<file path="src/rtl/dac_spi_out.sv">
// dac_spi_out: SPI master transmitter, 16-bit words, bit 0 first, idle-low clock
//   clock_i          system clock, all logic on its rising edge
//   reset_i          asynchronous active-high reset
//   data_in_i        word to send, [0:15], bit 0 goes out first
//   data_valid_i     load request, taken only while ready_o=1
//   ready_o          holding register empty
//   busy_o           transfer or inter-word gap in progress
//   data_sent_o      one-cycle pulse when the last bit of a word completes
//   spi_clock_out_o  SPI clock, idles low
//   spi_data_out_o   SPI data, changes only on falling SPI clock or at word start
//   spi_cs_n_o       chip select, active low
module dac_spi_out #(
    parameter int unsigned CLKDIV  = 4,
    parameter int unsigned GAPTIME = 8
) (
    input  logic        clock_i,
    input  logic        reset_i,
    input  logic [0:15] data_in_i,
    input  logic        data_valid_i,
    output logic        ready_o,
    output logic        busy_o,
    output logic        data_sent_o,
    output logic        spi_clock_out_o,
    output logic        spi_data_out_o,
    output logic        spi_cs_n_o
);
    typedef enum logic [2:0] {IDLE, SETUP, HIGH, LOW, GAP} state_t;
    state_t      state_q, state_d;
    logic [0:15] hold_q, hold_d, shift_q, shift_d;
    logic [3:0]  cnt_q, cnt_d;
    logic [15:0] div_q, div_d;
    logic        ready_q, ready_d, busy_q, busy_d, sent_q, sent_d;
    logic        sclk_q, sclk_d, sdo_q, sdo_d, cs_n_q, cs_n_d;
    logic        half_done, gap_done;
    assign half_done = div_q == 16'(CLKDIV - 1);
    assign gap_done  = div_q == 16'(GAPTIME - 1);
    always_comb begin
        state_d = state_q;
        hold_d  = hold_q;
        shift_d = shift_q;
        cnt_d   = cnt_q;
        div_d   = div_q;
        ready_d = ready_q;
        sent_d  = 1'b0;
        sclk_d  = sclk_q;
        sdo_d   = sdo_q;
        cs_n_d  = cs_n_q;
        // capture is independent of the serialiser state; a full register drops new words
        if (data_valid_i && ready_q) begin
            hold_d  = data_in_i;
            ready_d = 1'b0;
        end
        case (state_q)
            IDLE: if (!ready_q) begin
                shift_d = hold_q;
                ready_d = 1'b1;
                cs_n_d  = 1'b0;
                sdo_d   = hold_q[0];
                cnt_d   = '0;
                div_d   = '0;
                state_d = SETUP;
            end
            SETUP, LOW: begin
                div_d = half_done ? 16'd0 : div_q + 16'd1;
                if (half_done) begin
                    sclk_d  = 1'b1;
                    state_d = HIGH;
                end
            end
            HIGH: begin
                div_d = half_done ? 16'd0 : div_q + 16'd1;
                if (half_done) begin
                    sclk_d = 1'b0;
                    if (cnt_q == 4'd15) begin
                        cs_n_d  = 1'b1;
                        sdo_d   = 1'b0;
                        sent_d  = 1'b1;
                        state_d = GAP;
                    end else begin
                        cnt_d   = cnt_q + 4'd1;
                        sdo_d   = shift_q[cnt_d];
                        state_d = LOW;
                    end
                end
            end
            GAP: begin
                div_d = gap_done ? 16'd0 : div_q + 16'd1;
                if (gap_done) state_d = IDLE;
            end
            default: state_d = IDLE;
        endcase
        busy_d = state_d != IDLE;
    end
    always_ff @(posedge clock_i or posedge reset_i) begin
        if (reset_i) begin
            state_q <= IDLE;
            hold_q  <= '0;
            shift_q <= '0;
            cnt_q   <= '0;
            div_q   <= '0;
            ready_q <= 1'b1;
            busy_q  <= 1'b0;
            sent_q  <= 1'b0;
            sclk_q  <= 1'b0;
            sdo_q   <= 1'b0;
            cs_n_q  <= 1'b1;
        end else begin
            state_q <= state_d;
            hold_q  <= hold_d;
            shift_q <= shift_d;
            cnt_q   <= cnt_d;
            div_q   <= div_d;
            ready_q <= ready_d;
            busy_q  <= busy_d;
            sent_q  <= sent_d;
            sclk_q  <= sclk_d;
            sdo_q   <= sdo_d;
            cs_n_q  <= cs_n_d;
        end
    end
    assign ready_o         = ready_q;
    assign busy_o          = busy_q;
    assign data_sent_o     = sent_q;
    assign spi_clock_out_o = sclk_q;
    assign spi_data_out_o  = sdo_q;
    assign spi_cs_n_o      = cs_n_q;
endmodule

</file>
<file path="config.mk">
export PLATFORM = ihp-sg13g2
export DESIGN_NAME = dac_spi_out
export DESIGN_NICKNAME = d
export VERILOG_FILES = /design/src/rtl/dac_spi_out.sv
export SDC_FILE = /design/constraint.sdc
export NUM_CORES = 1
export LEC_CHECK = 0
export ABC_AREA = 1
export BUFFER_PORTS_ARGS = -buffer_cell sg13g2_buf_4
export CAP_MARGIN = 20
export CORE_MARGIN = 24
export CORE_UTILIZATION = 59
export CTS_CLUSTER_DIAMETER = 150
export DETAILED_ROUTE_END_ITERATION = 6
export GPL_TIMING_DRIVEN = 0
export PLACE_DENSITY = 0.82
export SLEW_MARGIN = 20
export SYNTH_ARGS = -nofsm -noshare
export SYNTH_HDL_FRONTEND = slang
export SYNTH_SLANG_ARGS = --single-unit
</file>
<file path="constraint.sdc">
create_clock -name clock_i -period 2.1 [get_ports clock_i]
set_input_delay 0.42 -clock clock_i [delete_from_list [all_inputs] [get_ports clock_i]]
set_output_delay 0.42 -clock clock_i [all_outputs]
set_load 0.05 [all_outputs]
</file>
==> results.toml, run 1 <==
[run_status]
status = "complete, but fails checks"
failed_checks = "fanout limit"

[detailed_routing]
first_iter_violations = 135
route.detailed.drc = 0
wirelength_um = 8290
via_count = 2173
routedWlPerCell_um = 22.2
vias_per_cell = 5.81
dr.pass1.iters = 4
drtAntennaViolNets = 0

[yosys]
netlist_area_um2 = 5310
ys_types = 24
synthMuxAreaShare_pct = 8.88
synth_comb_area_leader = "simple AND/OR/NAND/NOR gates"
synth-simple-area-share_pct = 23.2
ys_ff_latch = 61
syn-num-nets = 332
synth_top_flop_cell = "dfrbpq_1"
syn_area_per_cell_um2 = 17.0
synth_xor_area_share_pct = 0.273
syn-instance-count = 313
yosys_warnings = 1
ys_seq_area_share_pct = 56.3
synth_compound_area_share_pct = 6.01

[global_route]
grt_pass1_vias = 2321
grt_first_pass_wirelength_um = 14000
overflow = 0
antenna_found_initial = 0
grt_max_degree = 17
track_usage_pct = 6.26

[critical_path]
path_class = "flop to flop"
crit_top_cell = "nor2_2"
cpMaxStageDelayCell = "dfrbpq_1"
slowest_delay_ns = 0.20
cp-end-kind = "flop"
cp.arrival_ns = 1.52
required_ns = 2.29
cp_max_fo = 8
crit_path_start_kind = "flop"
path_cells = "nor2_2, nand2_2, nor2_2, inv_1, buf_2, buf_1, nand2_1, nor2_1, a21oi_1"

[floorplanning]
nWellTaps = 0
start_util_pct = 61.9
io_pins = 25
rows = 24
fp.dieW_um = 143
coreArea_um2 = 8580
die_h_um = 143
fp.dieArea_um2 = 20400

[cells_and_area]
final_area_um2 = 6190
num_antenna_cells = 0
n_fill_cell = 382
final_common_cell = "dfrbpq_1"
multi_input_area_um2 = 2040
regArea_um2 = 2990
drive_above_1_share_pct = 19.5
mostFrequentLayoutCells = "61 x dfrbpq_1, 47 x nand2_1, 31 x inv_1"
area_growth_pct = 16.6
nNetsFinal = 392

[cts]
clock_path_buffers = 2
worstSkewPairLatency_ns = 0.33
cts_tree = "done"
hold_buffers = 0
numCtsBuffers = 17
cts_resized = 0
cts.clk_slew.worst_paths_ns = 0.03
cts_root_buf = "buf_4"
h-tree-depth = 4
cts_sinks = 61
cts_setup_buffers = 0

[place]
port_buffers = 24
post_dp_cell_area_um2 = 5780
gp_congestion = 0.467
hpwl_um = 6410

[pwr]
power_leakage_nw = 192
vdd_drop_max_v = 0.00343
power_density_nw_per_um2 = 440

[timing]
finalCriticalPeriod_ns = 1.32
worst_pin_slew_ns = 0.310
final-max-slew-violation-count = 0
finalSetupTns_ns = 0
relSlewSlack_pct = 87.6
setup_viol = 0
max_freq_ghz = 0.756
drv_fanout = 1
finalHoldViolations = 0
fin_crit_sh_pct = 63.0
finClkSkew_ns = 0.00363
rsz0062_at_grt = "no"

[hold_path]
hp-class = "primary input to flop"

[run]
drv_cap = 0
## worst max-delay path, delay by kind of cell, from the launching register on
family	cells	cell delay (ns)
AND/OR/NAND/NOR	5	0.59
AO/OA/AOI/OAI	1	0.08
buffers and inverters	3	0.33
flip-flops	1	0.20
## logic make-up (layout without fill, tap and decap cells)
logic type      count (synthesis)  in the layout
simple gates                  144            144
flops                          61             61
buf+inv                        46            107
compound gates                 35             35
mux                            26             26
xor+xnor                        1              1
## synth_stat cells, types with 8 or more instances
| library cell | number | area (um^2) |
|---|---|---|
| dfrbpq_1 | 61 | 2990 |
| nor2_1 | 30 | 218 |
| inv_2 | 11 | 79.8 |
| a21oi_1 | 21 | 191 |
| nand2_1 | 47 | 341 |
| mux2_1 | 26 | 472 |
| nor2b_1 | 8 | 72.6 |
| nand3_1 | 22 | 200 |
| inv_1 | 28 | 152 |
| nor2_2 | 11 | 120 |
| o21ai_1 | 13 | 118 |
## state kept, by name, indices dropped and copies added, names as in the netlist
register         count
cnt_q                4
data_sent_o          1
spi_cs_n_o           1
div_q               16
spi_clock_out_o      1
state_q              3
hold_q              16
busy_o               1
ready_o              1
shift_q             16
spi_data_out_o       1
## worst paths after layout
kind | startpoint | endpoint | slack, ns | depth (start not counted)
setup / recovery | state_q[0] | spi_data_out_o | 0.78 | 9
hold / removal | data_in_i[0] | hold_q[0] | 0.27 | 3
setup reg to reg | state_q[0] | spi_data_out_o | 0.78 | 9
hold reg to reg | hold_q[1] | hold_q[1] | 0.29 | 2
max in group asynchronous | reset_i | hold_q[4] | 1.09 | 5
min in group asynchronous | reset_i | hold_q[5] | 0.45 | 3
## final cells by class
type	count	share of cell area (%)
timing repair buffer	41	7.62
buffer	7	0.879
inverter	39	3.75
clock inverter	3	0.264
clock buffer	17	6.33
multi-input combinational	206	32.9
sequential	61	48.3
## power breakdown
part | internal, W | switching (W)
Combinational | 0.0000703 | 0.0000481
Clock | 0.000576 | 0.000313
Sequential | 0.00169 | 0.0000327
## stage by stage
stage | setup WS [ns] | cells | hold slack, ns | util (%) | total power (W)
after floorplan | 0.402 | 313 | 0.269 | - | 0.00180
after global placement | 0.0242 | 337 | 0.281 | 66.0 | 0.00184
after detailed placement | 0.742 | 354 | 0.289 | 67.4 | 0.00186
after CTS | 0.768 | 374 | 0.257 | 72.2 | 0.00275
after global routing | 0.645 | 374 | 0.245 | 72.2 | 0.00282
final | 0.777 | 374 | 0.269 | 72.2 | 0.00273
## layer usage
metal / vias to the layer above / routed length (um) / track usage (%)
Metal3: 51 / 3560 / 9.69
Metal5: - / 28 / 0
Metal4: 2 / 338 / 0
Metal2: 930 / 4360 / 16.1
Metal1: 1190 / - / -
Note: power is estimated with default switching activity, not from simulation.
==> run 2: changes to the inputs <==
- CORE_UTILIZATION: 59 -> 53
- PLACE_DENSITY: 0.82 -> 0.77
- clock period: 2.1 -> 1.16 ns (I/O delays scaled with it)
==> run 2 against run 1 <==
The run still ends with fanout limit unresolved. Sequential power grew 81%. First-iteration DRC count rose by 53%. Final cell count increased by 7.2%. Largest cell class unchanged. Global-route usage shrank 0.50 points. Cell area rose by 5.0%. Via count is 6.5% higher. Register-to-register slack got worse by 0.72 ns. Clock skew hardly changed. Combinational power up 81%. Worst hold slack worse by 0.19 ns. Utilization shrank 3.2 points.
==> results.toml, run 2 (synthesized netlist as in run 1, its figures left out) <==
[run_status]
status = "complete, but fails checks"
failed_checks = "fanout limit"

[floorplanning]
start_util_pct = 56.3
nWellTaps = 0
fp.dieW_um = 148
fp.dieArea_um2 = 21900
io_pins = 25
die_h_um = 148
coreArea_um2 = 9430
rows = 25

[timing]
fin_crit_sh_pct = 95.4
relSlewSlack_pct = 90.3
max_freq_ghz = 0.903
setup_viol = 0
drv_fanout = 1
finalHoldViolations = 0
worst_pin_slew_ns = 0.243
finClkSkew_ns = 0.00327
finalSetupTns_ns = 0
finalCriticalPeriod_ns = 1.11
final-max-slew-violation-count = 0
rsz0062_at_grt = "yes"

[cells_and_area]
mostFrequentLayoutCells = "51 x dfrbpq_1, 44 x nand2_1, 39 x buf_1"
final_common_cell = "dfrbpq_1"
multi_input_area_um2 = 2060
regArea_um2 = 3010
area_growth_pct = 22.4
nNetsFinal = 419
num_antenna_cells = 0
n_fill_cell = 478
final_area_um2 = 6500
drive_above_1_share_pct = 25.9
top_regs = "div_q: 16 flops, hold_q: 16 flops, shift_q: 16 flops"

[detailed_routing]
vias_per_cell = 5.77
dr.pass1.iters = 4
wl_metal4_um = 276
via_count = 2315
routedWlPerCell_um = 22.3
wirelength_um = 8960
first_iter_violations = 207
wl_metal2_um = 4960
drtAntennaViolNets = 0
dr_wl_metal3_um = 3720
route.detailed.drc = 0

[hold_path]
hold_path_depth = 3
hp-class = "primary input to flop"
hold_start = "data_in_i[2]"

[cts]
clock_path_buffers = 2
cts_root_buf = "buf_4"
cts_sinks = 61
worstSkewPairLatency_ns = 0.33
cts_tree = "done"
numCtsBuffers = 17
h-tree-depth = 4
hold_buffers = 0
cts.clk_slew.worst_paths_ns = 0.03

[global_route]
overflow = 0
antenna_found_initial = 0
grt_pass1_vias = 2299
track_usage_pct = 5.76
grt_first_pass_wirelength_um = 14000
grt_max_degree = 17

[critical_path]
required_ns = 1.36
cp-end-kind = "flop"
r2r_cells = 8
cpMaxStageDelayCell = "dfrbpq_2"
cp.arrival_ns = 1.31
slowest_delay_ns = 0.20
cp_max_fo = 6
path_class = "flop to flop"
path_cells = "nor2_2, nand4_1, nor2_2, nand2_2, o21ai_1, buf_2, nand2b_1, o21ai_1"
crit_path_start_kind = "flop"
crit_path_start = "div_q[3]"
r2r_start = "div_q[3]"

[pwr]
power_density_nw_per_um2 = 759
vdd_drop_max_v = 0.00829
power.total_w = 0.00494
power_leakage_nw = 222

[run]
drv_cap = 0

[place]
port_buffers = 24
gp_congestion = 0.483
hpwl_um = 6570
post_dp_cell_area_um2 = 5790
## run 2: path summary, 6_finish.rpt
kind / end / slack [ns]
max in group asynchronous: hold_q[3] / 0.34
setup / recovery: cnt_q[1] / 0.05
setup reg to reg: cnt_q[1] / 0.05
hold / removal: hold_q[2] / 0.08
hold reg to reg: div_q[0] / 0.29
min in group asynchronous: shift_q[2] / 0.28
## run 2: per-stage QoR
step | util, % | instances | hold WS (ns) | setup WS [ns]
finish | 68.9 | 401 | 0.0831 | 0.0529
CTS | 66.3 | 380 | 0.0699 | 0.00353
global route | 68.9 | 401 | 0.0627 | -0.0568
global placement | 60.0 | 337 | 0.282 | -0.0536
floorplan | - | 313 | 0.269 | 0.0900
detailed placement | 61.4 | 355 | 0.288 | -0.155
## run 2: report_power, final
part	total (W)	internal [W]	switching [W]
clock	0.00161	0.00104	0.000563
sequential	0.00311	0.00305	0.0000623
combinational	0.000214	0.000128	0.0000862
total	0.00494	0.00422	0.000712
## run 2: per-layer routing
metal | GRT usage, % | part of all wire, %
Metal5 | 0 | 0
Metal4 | 0 | 3.1
Metal3 | 8.68 | 42
Metal2 | 15.1 | 55
## run 2: cell type report
cell class / instances / share of cell area (%)
multi-input combinational: 206 / 31.6
buffer: 7 / 0.893
clock buffer: 17 / 6.03
clock inverter: 3 / 0.251
sequential: 61 / 46.2
inverter: 39 / 3.77
timing repair buffer: 68 / 11.2
## run 2: critical path: cells and delay by family, from the launching register on
| family | cells | cell delay (ns) |
|---|---|---|
| compound gates | 2 | 0.14 |
| flops | 1 | 0.20 |
| simple gates | 5 | 0.52 |
| buf+inv | 1 | 0.13 |
## run 2: repair_timing
| item | CTS | global route |
|---|---|---|
| pin swaps | 3 | 15 |
| setup buffers | 5 | 21 |
| endpoints found under the setup margin | 23 | 26 |
| gates resized for setup | 5 | 31 |
